$ cat src/rtl/ip_tx_arbiter_if.sv
// Handshake bundle between the ICMP/UDP requesters, the IP TX framer and the MAC.
// The arbiter connects through the slave modport; the surrounding logic uses master.
interface ip_tx_arbiter_if;
    logic       icmp_tx_req;
    logic       icmp_tx_ready;
    logic [7:0] icmp_tx_data;
    logic       icmp_tx_ack;
    logic       icmp_data_req;
    logic       udp_tx_req;
    logic       udp_tx_ready;
    logic [7:0] udp_tx_data;
    logic       udp_tx_ack;
    logic       udp_data_req;
    logic       ip_tx_req;
    logic       ip_tx_ready;
    logic [7:0] ip_tx_data;
    logic [7:0] ip_tx_type;
    logic       ip_tx_ack;
    logic       ip_data_req;
    logic       mac_send_end;
    logic       arb_busy;
    logic       arb_timeout;

    modport slave (
        input  icmp_tx_req, icmp_tx_ready, icmp_tx_data,
        input  udp_tx_req, udp_tx_ready, udp_tx_data,
        input  ip_tx_ack, ip_data_req, mac_send_end,
        output icmp_tx_ack, icmp_data_req, udp_tx_ack, udp_data_req,
        output ip_tx_req, ip_tx_ready, ip_tx_data, ip_tx_type,
        output arb_busy, arb_timeout
    );

    modport master (
        output icmp_tx_req, icmp_tx_ready, icmp_tx_data,
        output udp_tx_req, udp_tx_ready, udp_tx_data,
        output ip_tx_ack, ip_data_req, mac_send_end,
        input  icmp_tx_ack, icmp_data_req, udp_tx_ack, udp_data_req,
        input  ip_tx_req, ip_tx_ready, ip_tx_data, ip_tx_type,
        input  arb_busy, arb_timeout
    );
endinterface

$ cat src/rtl/ip_tx_arbiter.sv
// Two-way (ICMP/UDP) arbiter for the shared IP transmit path, round-robin by default.
// Define ARB_FIXED_PRIORITY_EN to make ICMP always win simultaneous requests.
module ip_tx_arbiter #(
    parameter logic [15:0] TIMEOUT_MAX = 16'hffff,
    parameter logic [7:0]  ICMP_PROTO  = 8'h01,
    parameter logic [7:0]  UDP_PROTO   = 8'h11
) (
    input logic             clk,
    input logic             rst_n,
    ip_tx_arbiter_if.slave  ip_tx_io
);

    typedef enum logic [2:0] {StIdle, StWaitAck, StAck, StXfer, StEnd} state_e;

    state_e      state_q, state_d;
    logic        gnt_q, gnt_d;
    logic [15:0] cnt_q, cnt_d;
    logic        tmo_d;
    logic        req_gnt, terminal, xfer;
    logic        ip_tx_req_q, icmp_ack_q, udp_ack_q, busy_q, tmo_q;
    logic [7:0]  type_q;
`ifdef ARB_FIXED_PRIORITY_EN
`else
    logic        last_gnt_q, last_gnt_d;
`endif

    assign req_gnt  = gnt_q ? ip_tx_io.udp_tx_req : ip_tx_io.icmp_tx_req;
    assign terminal = (cnt_q == TIMEOUT_MAX - 16'd1);

    always_comb begin
        state_d = state_q;
        gnt_d   = gnt_q;
        tmo_d   = 1'b0;
`ifdef ARB_FIXED_PRIORITY_EN
`else
        last_gnt_d = last_gnt_q;
`endif
        unique case (state_q)
            StIdle: begin
                if (ip_tx_io.icmp_tx_req || ip_tx_io.udp_tx_req) begin
`ifdef ARB_FIXED_PRIORITY_EN
                    gnt_d = ~ip_tx_io.icmp_tx_req;
`else
                    // On a tie, hand the path to whoever did not have it last.
                    gnt_d = (ip_tx_io.icmp_tx_req && ip_tx_io.udp_tx_req) ? ~last_gnt_q
                                                                         : ip_tx_io.udp_tx_req;
`endif
                    state_d = StWaitAck;
                end
            end
            StWaitAck: begin
                if (!req_gnt) begin
                    state_d = StIdle;
                end else if (ip_tx_io.ip_tx_ack) begin
                    state_d = StAck;
                end else if (terminal) begin
                    state_d = StIdle;
                    tmo_d   = 1'b1;
                end
            end
            StAck: begin
                state_d = StXfer;
`ifdef ARB_FIXED_PRIORITY_EN
`else
                last_gnt_d = gnt_q;
`endif
            end
            StXfer: begin
                if (ip_tx_io.mac_send_end) begin
                    state_d = StEnd;
                end else if (terminal) begin
                    state_d = StIdle;
                    tmo_d   = 1'b1;
                end
            end
            StEnd:   state_d = StIdle;
            default: state_d = StIdle;
        endcase

        if (state_d != state_q) begin
            cnt_d = 16'd0;
        end else if (state_q == StWaitAck || state_q == StXfer) begin
            cnt_d = cnt_q + 16'd1;
        end else begin
            cnt_d = 16'd0;
        end
    end

    // Outputs are registered from the next state so they line up with the state register.
    always_ff @(posedge clk or negedge rst_n) begin
        if (!rst_n) begin
            state_q     <= StIdle;
            gnt_q       <= 1'b0;
            cnt_q       <= 16'd0;
            ip_tx_req_q <= 1'b0;
            icmp_ack_q  <= 1'b0;
            udp_ack_q   <= 1'b0;
            busy_q      <= 1'b0;
            tmo_q       <= 1'b0;
            type_q      <= 8'h00;
`ifdef ARB_FIXED_PRIORITY_EN
`else
            last_gnt_q  <= 1'b1;
`endif
        end else begin
            state_q     <= state_d;
            gnt_q       <= gnt_d;
            cnt_q       <= cnt_d;
            ip_tx_req_q <= (state_d == StWaitAck);
            icmp_ack_q  <= (state_d == StAck) && !gnt_d;
            udp_ack_q   <= (state_d == StAck) && gnt_d;
            busy_q      <= (state_d != StIdle);
            tmo_q       <= tmo_d;
            type_q      <= (state_d == StWaitAck || state_d == StXfer) ?
                           (gnt_d ? UDP_PROTO : ICMP_PROTO) : 8'h00;
`ifdef ARB_FIXED_PRIORITY_EN
`else
            last_gnt_q  <= last_gnt_d;
`endif
        end
    end

    assign xfer = (state_q == StXfer);

    assign ip_tx_io.ip_tx_req     = ip_tx_req_q;
    assign ip_tx_io.icmp_tx_ack   = icmp_ack_q;
    assign ip_tx_io.udp_tx_ack    = udp_ack_q;
    assign ip_tx_io.arb_busy      = busy_q;
    assign ip_tx_io.arb_timeout   = tmo_q;
    assign ip_tx_io.ip_tx_type    = type_q;
    assign ip_tx_io.ip_tx_ready   = xfer && (gnt_q ? ip_tx_io.udp_tx_ready : ip_tx_io.icmp_tx_ready);
    assign ip_tx_io.ip_tx_data    = !xfer ? 8'h00 :
                                    (gnt_q ? ip_tx_io.udp_tx_data : ip_tx_io.icmp_tx_data);
    assign ip_tx_io.icmp_data_req = xfer && !gnt_q && ip_tx_io.ip_data_req;
    assign ip_tx_io.udp_data_req  = xfer && gnt_q && ip_tx_io.ip_data_req;

endmodule

$ cat src/flat_wrapper.sv
// flat-port wrapper written by rule: the top's interface ports become plain ports
module ip_tx_arbiter_flat 
#(
    parameter logic [15:0] TIMEOUT_MAX = 16'hffff,
    parameter logic [7:0]  ICMP_PROTO  = 8'h01,
    parameter logic [7:0]  UDP_PROTO   = 8'h11
)
  (clk, rst_n, ip_tx_io_icmp_tx_req, ip_tx_io_icmp_tx_ready, ip_tx_io_icmp_tx_data, ip_tx_io_udp_tx_req, ip_tx_io_udp_tx_ready, ip_tx_io_udp_tx_data, ip_tx_io_ip_tx_ack, ip_tx_io_ip_data_req, ip_tx_io_mac_send_end, ip_tx_io_icmp_tx_ack, ip_tx_io_icmp_data_req, ip_tx_io_udp_tx_ack, ip_tx_io_udp_data_req, ip_tx_io_ip_tx_req, ip_tx_io_ip_tx_ready, ip_tx_io_ip_tx_data, ip_tx_io_ip_tx_type, ip_tx_io_arb_busy, ip_tx_io_arb_timeout);
  ip_tx_arbiter_if ip_tx_io_i ();
  input logic clk;
  input logic rst_n;
  input wire logic [$bits(ip_tx_io_i.icmp_tx_req)-1:0] ip_tx_io_icmp_tx_req;
  input wire logic [$bits(ip_tx_io_i.icmp_tx_ready)-1:0] ip_tx_io_icmp_tx_ready;
  input wire logic [$bits(ip_tx_io_i.icmp_tx_data)-1:0] ip_tx_io_icmp_tx_data;
  input wire logic [$bits(ip_tx_io_i.udp_tx_req)-1:0] ip_tx_io_udp_tx_req;
  input wire logic [$bits(ip_tx_io_i.udp_tx_ready)-1:0] ip_tx_io_udp_tx_ready;
  input wire logic [$bits(ip_tx_io_i.udp_tx_data)-1:0] ip_tx_io_udp_tx_data;
  input wire logic [$bits(ip_tx_io_i.ip_tx_ack)-1:0] ip_tx_io_ip_tx_ack;
  input wire logic [$bits(ip_tx_io_i.ip_data_req)-1:0] ip_tx_io_ip_data_req;
  input wire logic [$bits(ip_tx_io_i.mac_send_end)-1:0] ip_tx_io_mac_send_end;
  output wire logic [$bits(ip_tx_io_i.icmp_tx_ack)-1:0] ip_tx_io_icmp_tx_ack;
  output wire logic [$bits(ip_tx_io_i.icmp_data_req)-1:0] ip_tx_io_icmp_data_req;
  output wire logic [$bits(ip_tx_io_i.udp_tx_ack)-1:0] ip_tx_io_udp_tx_ack;
  output wire logic [$bits(ip_tx_io_i.udp_data_req)-1:0] ip_tx_io_udp_data_req;
  output wire logic [$bits(ip_tx_io_i.ip_tx_req)-1:0] ip_tx_io_ip_tx_req;
  output wire logic [$bits(ip_tx_io_i.ip_tx_ready)-1:0] ip_tx_io_ip_tx_ready;
  output wire logic [$bits(ip_tx_io_i.ip_tx_data)-1:0] ip_tx_io_ip_tx_data;
  output wire logic [$bits(ip_tx_io_i.ip_tx_type)-1:0] ip_tx_io_ip_tx_type;
  output wire logic [$bits(ip_tx_io_i.arb_busy)-1:0] ip_tx_io_arb_busy;
  output wire logic [$bits(ip_tx_io_i.arb_timeout)-1:0] ip_tx_io_arb_timeout;
  assign ip_tx_io_i.icmp_tx_req = ip_tx_io_icmp_tx_req;
  assign ip_tx_io_i.icmp_tx_ready = ip_tx_io_icmp_tx_ready;
  assign ip_tx_io_i.icmp_tx_data = ip_tx_io_icmp_tx_data;
  assign ip_tx_io_i.udp_tx_req = ip_tx_io_udp_tx_req;
  assign ip_tx_io_i.udp_tx_ready = ip_tx_io_udp_tx_ready;
  assign ip_tx_io_i.udp_tx_data = ip_tx_io_udp_tx_data;
  assign ip_tx_io_i.ip_tx_ack = ip_tx_io_ip_tx_ack;
  assign ip_tx_io_i.ip_data_req = ip_tx_io_ip_data_req;
  assign ip_tx_io_i.mac_send_end = ip_tx_io_mac_send_end;
  assign ip_tx_io_icmp_tx_ack = ip_tx_io_i.icmp_tx_ack;
  assign ip_tx_io_icmp_data_req = ip_tx_io_i.icmp_data_req;
  assign ip_tx_io_udp_tx_ack = ip_tx_io_i.udp_tx_ack;
  assign ip_tx_io_udp_data_req = ip_tx_io_i.udp_data_req;
  assign ip_tx_io_ip_tx_req = ip_tx_io_i.ip_tx_req;
  assign ip_tx_io_ip_tx_ready = ip_tx_io_i.ip_tx_ready;
  assign ip_tx_io_ip_tx_data = ip_tx_io_i.ip_tx_data;
  assign ip_tx_io_ip_tx_type = ip_tx_io_i.ip_tx_type;
  assign ip_tx_io_arb_busy = ip_tx_io_i.arb_busy;
  assign ip_tx_io_arb_timeout = ip_tx_io_i.arb_timeout;
  ip_tx_arbiter #(.TIMEOUT_MAX(TIMEOUT_MAX), .ICMP_PROTO(ICMP_PROTO), .UDP_PROTO(UDP_PROTO)) u_core (.clk(clk), .rst_n(rst_n), .ip_tx_io(ip_tx_io_i));
endmodule
$ cat config.mk
export PLATFORM = asap7
export DESIGN_NAME = ip_tx_arbiter_flat
export DESIGN_NICKNAME = d
export VERILOG_FILES = /design/src/rtl/ip_tx_arbiter_if.sv /design/src/rtl/ip_tx_arbiter.sv /design/src/flat_wrapper.sv
export SDC_FILE = /design/constraint.sdc
export NUM_CORES = 1
export LEC_CHECK = 0
export ABC_AREA = 1
export ABC_CLOCK_PERIOD_IN_PS = 190
export BUFFER_PORTS_ARGS = -buffer_cell BUFx3_ASAP7_75t_R
export CORE_ASPECT_RATIO = 1.75
export CORE_MARGIN = 1
export CORE_UTILIZATION = 40
export CORNER = BC
export DETAILED_ROUTE_END_ITERATION = 8
export PLACE_DENSITY = 0.65
export SLEW_MARGIN = 20
export SYNTH_ARGS = -nofsm -noshare
export SYNTH_HDL_FRONTEND = slang
export SYNTH_SLANG_ARGS = --single-unit
$ cat constraint.sdc
# times in ps, capacitances in fF
create_clock -name clk -period 190 [get_ports clk]
set_input_delay 9.5 -clock clk [delete_from_list [all_inputs] [get_ports clk]]
set_output_delay 9.5 -clock clk [all_outputs]
set_load 10 [all_outputs]
==> results of run 1 <==
[final cells by class]
class | count | area [µm²] | area share [%]
Clock buffer | 4 | 0.452 | 1.26
Inverter | 28 | 1.33 | 3.71
Multi-Input combinational cell | 111 | 13.0 | 36.4
Sequential cell | 27 | 10.2 | 28.6
Tap cell | 76 | 2.22 | 6.19
Tie cell | 33 | 1.44 | 4.03
Timing Repair Buffer | 74 | 7.10 | 19.8
[critical path: stages (launching register included)]
cell         delay [ps]
DFFASRHQNx1          52
INVx2                12
NOR2x2               14
AND3x4               26
AO22x2               20
BUFx6f               16
[cell usage after synthesis (2+ instances only)]
master and instances:
OAI21x1 4, NAND2x2 3, XNOR2x2 3, NOR3x1 4, NAND2x1 15, XOR2x2 4
AO22x1 9, BUFx2 7, NOR2x2 10, DFFASRHQNx1 27, AOI21x1 10, NOR2x1 20
INVx1 25, AO21x1 6, OR2x2 3, NAND3x1 4, OR4x1 2, AND3x1 9
[per-stage QoR]
step                      setup TNS [ps]  util [%]
after floorplan                        0         -
after global placement                 0      53.2
after detailed placement               0      53.2
after CTS                          -14.4      56.8
after global routing               -31.7      59.3
final                                  0      59.3
[power by group through the flow]
stage,Sequential (mW),Clock (mW),Combinational [mW]
global placement,0.220,0,0.442
finish,0.206,0.121,0.579
global route,0.208,0.128,0.600
floorplan,0.219,0,0.343
CTS,0.206,0.123,0.509
detailed placement,0.220,0,0.442
[worst max path at each step]
| stage | from | endpoint | slack (ps) | cells past startpoint |
|---|---|---|---|---|
| floorplan | u_core.cnt_q[0]$_DFF_PN0_ | u_core.cnt_q[7]$_DFF_PN0_ | 1 | 6 |
| global placement | u_core.cnt_q[2]$_DFF_PN0_ | u_core.cnt_q[7]$_DFF_PN0_ | 9 | 6 |
| detailed placement | u_core.cnt_q[0]$_DFF_PN0_ | u_core.cnt_q[13]$_DFF_PN0_ | 8 | 8 |
| CTS | u_core.gnt_q$_DFF_PN0_ | ip_tx_io_ip_tx_data[3] | -2 | 5 |
| global route | u_core.gnt_q$_DFF_PN0_ | ip_tx_io_ip_tx_data[7] | -5 | 5 |
| finish | u_core.state_q[2]$_DFF_PN0_ | ip_tx_io_ip_tx_data[4] | 0.3 | 5 |
[kinds of logic after synthesis]
family	after synthesis	synth area share [%]
buf+inv	36	8.46
flops	27	41.5
simple gates	72	31.1
compound gates	30	14.0
xor+xnor	7	4.56
other cells	2	0.355
[metal layers]
metal	global-route usage, %	routed length, µm	up-vias
M7	0	0	-
M6	0	0	0
M5	2.15	15	0
M4	1.36	41	16
M3	14.5	274	87
M2	11.5	150	958
M1	-	-	721
[repair_timing]
item | 4_1_cts | 5_1_grt
hold buffers | 6 | 1
setup buffers | 5 | 9
cloned | 0 | 2
gates resized for setup | 25 | 15
pin swaps | 0 | 7
endpoints found under the setup margin | 11 | 19
endpoints found under the hold margin | 34 | 1
==> results.ini, run 1 <==
[cts]
clock_latency_ps = 38
htreeDepth = 1
cts_buffer_depth = 2
cts_tree = done
clk_transition_reported_paths_ps = 32
cts.sinks = 27
clock-root-buffer = BUFx2
cts_buffers = 3

[timing]
fmax_mhz = 5270
hold_ws_ps = 1.26
slew_headroom_pct = 72.2
min_period_ps = 190
finalHoldViolCount = 0
worst_slack_ps = 0.253
finalCritPeriodShare_pct = 99.9
rsz0062_at_grt = true
worst_slew_pin_slew_ps = 89.1
maxSlewViolCount = 0
finalSetupViolCount = 0
finClkSkew_ps = 3.59

[pwr]
cellLeakagePower_nw = 19.0
irDropWorstVdd_uv = 14500
p_sw_mw = 0.425
switching_share_pct = 47.0
pwr-share-clk_pct = 13.3
power_frac_comb_pct = 63.9
powerDensity_nw_per_um2 = 25300
pwr-share-seq_pct = 22.8
p_total_mw = 0.906
p_int_mw = 0.481

[floorplan]
num_rows = 38
die_area_um2 = 98.2
initial_core_util_pct = 40.8
fp.dieW_um = 7.93
die_y_um = 12.4
core_um2 = 60.4
ios = 49

[placement]
place_area_um2 = 32.1
dp_cells = 326
gp_congestion = 0.517
dp_hpwl_um = 385
port_buffers = 42
place_ws_ps = 7.69

[cells_and_area]
mostFrequentLayoutCells = BUFx3, DFFASRHQNx1, TIEHIx1
n_fill_cell = 355
layout.nets = 303
diodes = 0
fin_cells = 353
drive_gt1_share_pct = 44.0
final_common_cell = BUFx3
max_flop_register = u_core.cnt_q
largest_register_ffs = 16
design_area_um2 = 35.8
syn_to_final_growth_pct = 45.3

[yosys]
synth_seq_cells = 27
async_flop_share_pct = 100
ys_top_cells_by_area = DFFASRHQNx1, NOR2x1, NOR2x2
ys_seq_area_share_pct = 41.5
synth_cells = 174
syn_area_per_cell_um2 = 0.142
synth_top_area_share_pct = 41.5
synthFlopType = DFFASRHQNx1
synth_largest_area_cell = DFFASRHQNx1
yosysUniqueCellTypes = 27
netlist_area_um2 = 24.6
yosysWarnings = 1

[drt]
post_drt_wl_per_cell_um = 1.37
vias = 1782
finalWirelength_um = 482
drcViolationCount = 0
drt_iter0_drc = 36
drt-pass1-iter-count = 2
antenna_left = 0
vias_per_cell = 5.05

[hold_path]
holdPathStages = 5
min_from = ip_tx_io_icmp_tx_req
hp-class = input pin to flip-flop
min_to = u_core.gnt_q$_DFF_PN0_

[setup_path]
cp.required_ps = 181
crit_fanout = 5
worst_setup_path_start_kind = flip-flop
path_class = flip-flop to primary output
worstPathArrival_ps = 180
rr_worst_depth = 8
crit_path_end_kind = primary output
r2r-end = u_core.cnt_q[8]$_DFF_PN0_
r2r_start = u_core.cnt_q[0]$_DFF_PN0_
ff2ff_setup_slack_ps = 6

[global_routing]
overflow = 0
grt_util_all_layers_pct = 6.15
grt_pass1_wl_um = 755
grt_start_max_net_pins = 28
grt_pass1_vias = 1673

[run_status]
status = completed

[job]
drv_cap = 0

Note: power is estimated with default switching activity, not from simulation.
==> run 2, diff against run 1 <==
Settings changed: REMOVE_ABC_BUFFERS set to 1.
==> results.ini, run 2 (same netlist as run 1, synthesis figures left out) <==
[pwr]
switching_share_pct = 49.9  ; +2.9 points
powerDensity_nw_per_um2 = 24300  ; -3.9%
pwr-share-seq_pct = 24.2  ; +1.4 points
pwr-share-clk_pct = 11.0  ; -2.3 points
power_frac_comb_pct = 64.8  ; +0.9 points
cellLeakagePower_nw = 18.6  ; -1.8%
p_total_mw = 0.856  ; -5.5%
irDropWorstVdd_uv = 13000  ; -10%
p_sw_mw = 0.427  ; +0.39%
p_int_mw = 0.429  ; -11%

[floorplan]
fp.dieW_um = 7.93  ; unchanged
core_um2 = 60.4  ; unchanged
initial_core_util_pct = 40.8  ; unchanged
ios = 49  ; unchanged
num_rows = 38  ; unchanged
die_y_um = 12.4  ; unchanged
die_area_um2 = 98.2  ; unchanged

[timing]
worst_slack_ps = -0.819  ; -1.07 ps
finalSetupTns_ps = -1.63  ; -1.63 ps
slew_headroom_pct = 72.0  ; -0.20 points
finalHoldViolCount = 0  ; unchanged
maxSlewViolCount = 0  ; unchanged
hold_ws_ps = 5.36  ; +4.10 ps
finalSetupViolCount = 2  ; +2
rsz0062_at_grt = true
worst_slew_pin_slew_ps = 89.7  ; +0.645 ps
finalCritPeriodShare_pct = 100  ; +0.56 points
finClkSkew_ps = 3.78  ; +0.192 ps
fmax_mhz = 5240  ; -0.56%
min_period_ps = 191  ; +1.07 ps

[drt]
antenna_left = 0  ; unchanged
drt_iter0_drc = 18  ; -50%
vias_per_cell = 4.97  ; -1.6%
post_drt_wl_per_cell_um = 1.39  ; +1.5%
vias = 1724  ; -3.3%
drcViolationCount = 0  ; unchanged
drt-pass1-iter-count = 2  ; unchanged
finalWirelength_um = 481  ; -0.21%

[cells_and_area]
largest_register_ffs = 16  ; unchanged
max_flop_register = u_core.cnt_q
drive_gt1_share_pct = 42.8  ; -1.2 points
design_area_um2 = 35.2  ; -1.7%
layout.nets = 297  ; -2.0%
diodes = 0  ; unchanged
utilization_pct = 58.3  ; -0.99 points
mostFrequentLayoutCells = BUFx3, DFFASRHQNx1, TIEHIx1
final_common_cell = BUFx3
syn_to_final_growth_pct = 42.8
fin_cells = 347  ; -1.7%

[placement]
gp_congestion = 0.493  ; -4.7%
dp_cells = 323  ; -0.92%
dp_hpwl_um = 366  ; -4.8%
place_ws_ps = 3.73  ; -3.95 ps
port_buffers = 42  ; unchanged
place_area_um2 = 31.9  ; -0.82%

[cts]
htreeDepth = 1  ; unchanged
clk_transition_reported_paths_ps = 35  ; +3 ps
clock_latency_ps = 39  ; about the same
cts_tree = done
cts_buffers = 3  ; unchanged
clock-root-buffer = BUFx2
cts_buffer_depth = 2  ; unchanged
cts.sinks = 27  ; unchanged

[run_status]
violations = setup timing
status = complete, but fails checks

[setup_path]
rr_worst_depth = 8  ; unchanged
r2r_start = u_core.ip_tx_io.ip_tx_type[0]$_DFF_PN0_
path_class = flip-flop to primary output
crit_path_top_delay_cell = DFFASRHQNx1
worstPathArrival_ps = 181  ; about the same
crit_path_end_kind = primary output
crit_fanout = 2  ; -3
cpMostUsedCell = AND3x1
max_stage_delay_ps = 56  ; +5 ps
worst_setup_path_start_kind = flip-flop
path_cells = BUFx3, INVx2, AND3x1, AND3x1, BUFx6f
ff2ff_setup_slack_ps = 3  ; -4 ps
cp.required_ps = 181  ; about the same
r2r-end = u_core.cnt_q[5]$_DFF_PN0_

[job]
drv_cap = 0  ; unchanged

[hold_path]
min_to = u_core.state_q[2]$_DFF_PN0_
hp-class = input pin to flip-flop
holdPathStages = 4  ; -1
min_from = ip_tx_io_mac_send_end

[global_routing]
grt_util_all_layers_pct = 6.33  ; +0.18 points
grt_start_max_net_pins = 28  ; unchanged
grt_pass1_wl_um = 783  ; +3.7%
grt_pass1_vias = 1780  ; +6.4%
overflow = 0  ; unchanged

## run 2: cell types whose count changed in the layout (fill, tap and decap cells not counted), sizes merged
cell  change
BUF       -7
INV       +1
## run 2: routing by layer
layer / part of all wire (%) / routed length, µm / global-route usage (%)
M6: 0 / 0 / 0
M2: 30 / 146 / 10.3
M5: 4.2 / 20 / 2.36
M3: 57 / 276 / 15.6
M7: 0 / 0 / 0
M4: 7.9 / 38 / 1.93
## run 2: what timing repair did
item	CTS	global route
cloned	1	1
setup buffers	9	0
pin swaps	5	5
resized for setup	31	11
endpoints found under the setup margin	17	30
hold buffers	8	1
endpoints found under the hold margin	33	1
## run 2: area by class of cell
class	count	area [µm²]
fillers	317	25.2
multi-input cells	111	12.9
flip-flops and latches	27	10.2
clock inverters	1	0.0875
tie cells	33	1.44
repair buffers	68	6.75
clock buffers	3	0.219
inverters	28	1.33
well taps	76	2.22
## run 2: worst max-delay path: cells and delay by family, from the launching register on
family | cells | cell delay (ps)
buf+inv | 3 | 43
simple gates | 2 | 41
flops | 1 | 56
## run 2: power by group through the flow
stage	registers, mW	clock network [mW]	logic, mW
3_3_place_gp	0.225	0	0.428
6_report	0.207	0.0942	0.555
2_1_floorplan	0.219	0	0.328
3_5_place_dp	0.225	0	0.429
4_1_cts	0.208	0.0982	0.535
5_1_grt	0.209	0.101	0.576
## run 2: how the worst max path moves through the flow
stage	from	endpoint	slack (ps)	cells after the start
after floorplan	u_core.cnt_q[0]$_DFF_PN0_	u_core.cnt_q[13]$_DFF_PN0_	0.1	7
after global placement	u_core.cnt_q[0]$_DFF_PN0_	u_core.cnt_q[8]$_DFF_PN0_	5	8
after detailed placement	u_core.cnt_q[0]$_DFF_PN0_	u_core.cnt_q[8]$_DFF_PN0_	4	8
after CTS	u_core.ip_tx_io.ip_tx_type[0]$_DFF_PN0_	ip_tx_io_icmp_data_req	-2	5
after global routing	u_core.ip_tx_io.ip_tx_type[0]$_DFF_PN0_	ip_tx_io_udp_data_req	-7	5
final	u_core.ip_tx_io.ip_tx_type[0]$_DFF_PN0_	ip_tx_io_udp_data_req	-0.8	5
==> run 3, diff against run 2 <==
Settings changed: TNS_END_PERCENT set to 1.
==> results.ini, run 3 (same netlist as run 1, synthesis figures left out) <==
[run_status]
status = complete, but fails checks
violations = setup timing

[timing]
hold_ws_ps = 5.36  ; -0.00463 ps
fmax_mhz = 5220  ; -0.30%
worst_slack_ps = -1.39  ; -0.573 ps
maxSlewViolCount = 0  ; unchanged
finalSetupViolCount = 4  ; +2
rsz0062_at_grt = true
finalCritPeriodShare_pct = 101  ; +0.30 points
worst_slew_pin_slew_ps = 90.0  ; +0.272 ps
finClkSkew_ps = 4.21  ; +0.432 ps
slew_headroom_pct = 71.9  ; -0.085 points
finalHoldViolCount = 0  ; unchanged
min_period_ps = 191  ; +0.573 ps

[cells_and_area]
drive_gt1_share_pct = 42.6  ; -0.21 points
largest_register_ffs = 16  ; unchanged
diodes = 0  ; unchanged
fin_cells = 346  ; -0.29%
mostFrequentLayoutCells = BUFx3, DFFASRHQNx1, TIEHIx1
final_common_cell = BUFx3
max_flop_register = u_core.cnt_q
design_area_um2 = 35.1  ; -0.37%
layout.nets = 296  ; -0.34%
syn_to_final_growth_pct = 42.3

[drt]
drcViolationCount = 0  ; unchanged
drt-pass1-iter-count = 2  ; unchanged
finalWirelength_um = 490  ; +1.9%
antenna_left = 0  ; unchanged
highest_layer = M5
m2Wirelength_um = 151  ; +3.4%
vias_per_cell = 4.99  ; +0.35%
dr_wl_m3_um = 279  ; +1.1%
post_drt_wl_per_cell_um = 1.42  ; +2.2%
vias = 1725  ; +0.058%
drt_iter0_drc = 5  ; -13
dr_wl_m4_um = 38  ; unchanged

[hold_path]
hp-class = input pin to flip-flop

[cts]
cts_buffers = 3  ; unchanged
cts_tree = done
htreeDepth = 1  ; unchanged
cts.sinks = 27  ; unchanged
clock_latency_ps = 39  ; about the same
clk_transition_reported_paths_ps = 36  ; about the same
clock-root-buffer = BUFx2
cts_buffer_depth = 2  ; unchanged

[placement]
gp_congestion = 0.493  ; unchanged
place_area_um2 = 31.9  ; unchanged
dp_hpwl_um = 366  ; unchanged
dp_cells = 323  ; unchanged
port_buffers = 42  ; unchanged

[floorplan]
num_rows = 38  ; unchanged
ios = 49  ; unchanged
die_area_um2 = 98.2  ; unchanged
fp.dieW_um = 7.93  ; unchanged
initial_core_util_pct = 40.8  ; unchanged
core_um2 = 60.4  ; unchanged
die_y_um = 12.4  ; unchanged

[setup_path]
worst_setup_path_start_kind = flip-flop
crit_fanout = 2  ; unchanged
cp.required_ps = 181  ; about the same
path_class = flip-flop to primary output
crit_path_end_kind = primary output
worstPathArrival_ps = 182  ; about the same

[global_routing]
overflow = 0  ; unchanged
grt_start_max_net_pins = 28  ; unchanged
grt_pass1_wl_um = 787  ; +0.51%
grt_pass1_vias = 1770  ; -0.56%
grt_util_all_layers_pct = 6.39  ; +0.060 points

[pwr]
cellLeakagePower_nw = 18.3  ; -1.7%
irDropWorstVdd_uv = 13000  ; +0.15%
powerDensity_nw_per_um2 = 24200  ; -0.39%

[job]
drv_cap = 0  ; unchanged

run 3: changes by cell type in the layout (fill, tap and decap cells not counted):
cell,change
NOR2x1,-1
BUFx6f,-2
AO22x1,+1
NOR2x2,+1
BUFx4f,+1
AO22x2,-1
run 3: per-stage QoR:
step           setup slack (ps)  utilization, %  total power [mW]  TNS [ps]
3_5_place_dp               3.73            52.8             0.654         0
3_3_place_gp               5.09            52.8             0.653         0
4_1_cts                   -2.08            57.3             0.836     -10.1
6_report                  -1.39            58.1             0.850     -2.53
5_1_grt                   -8.48            58.1             0.879      -113
2_1_floorplan             0.110               -             0.548         0
run 3: what timing repair did:
| action | CTS | global route |
|---|---|---|
| resized for setup | 30 | 11 |
| gates cloned | 1 | 1 |
| setup buffers | 8 | 0 |
| setup endpoints to repair | 17 | 30 |
| hold buffers | 8 | 1 |
| pin swaps | 6 | 6 |
| hold endpoints to repair | 33 | 1 |
run 3: layout make-up:
type,instances,area [µm²]
timing repair buffer,67,6.58
tap,76,2.22
sequential,27,10.2
tie,33,1.44
fill,316,25.3
clock buffer,3,0.219
multi-input combinational,111,13.0
inverter,28,1.33
clock inverter,1,0.0875
run 3: report_power, final:
part,switching (mW),internal [mW]
clock,0.0697,0.0256
sequential,0.0217,0.186
combinational,0.336,0.210
total,0.428,0.422
run 3: metal layers:
metal / track usage (%) / up-vias
M6: 0 / 0
M7: 0 / -
M2: 10.3 / 934
M3: 15.8 / 64
M4: 1.93 / 20
M1: - / 707
M5: 2.36 / 0
run 3: path summary, 6_finish.rpt:
check | end | cells after the start | slack, ps | startpoint
min in group asynchronous | u_core.ip_tx_io.ip_tx_type[0]$_DFF_PN0_ | 4 | 12 | rst_n
min | u_core.state_q[2]$_DFF_PN0_ | 4 | 5 | ip_tx_io_mac_send_end
max | ip_tx_io_udp_data_req | 5 | -1 | u_core.ip_tx_io.ip_tx_type[0]$_DFF_PN0_
min reg2reg | u_core.last_gnt_q$_DFFE_PN1P_ | 2 | 51 | u_core.last_gnt_q$_DFFE_PN1P_
max reg2reg | u_core.cnt_q[5]$_DFF_PN0_ | 8 | 2 | u_core.ip_tx_io.ip_tx_type[0]$_DFF_PN0_
max in group asynchronous | u_core.last_gnt_q$_DFFE_PN1P_ | 4 | 137 | rst_n
run 3: critical path: stages, from the launching register on:
cell,delay [ps]
DFFASRHQNx1,57
BUFx3,20
INVx2,6
AND3x1,20
AND3x1,21
BUFx6f,17
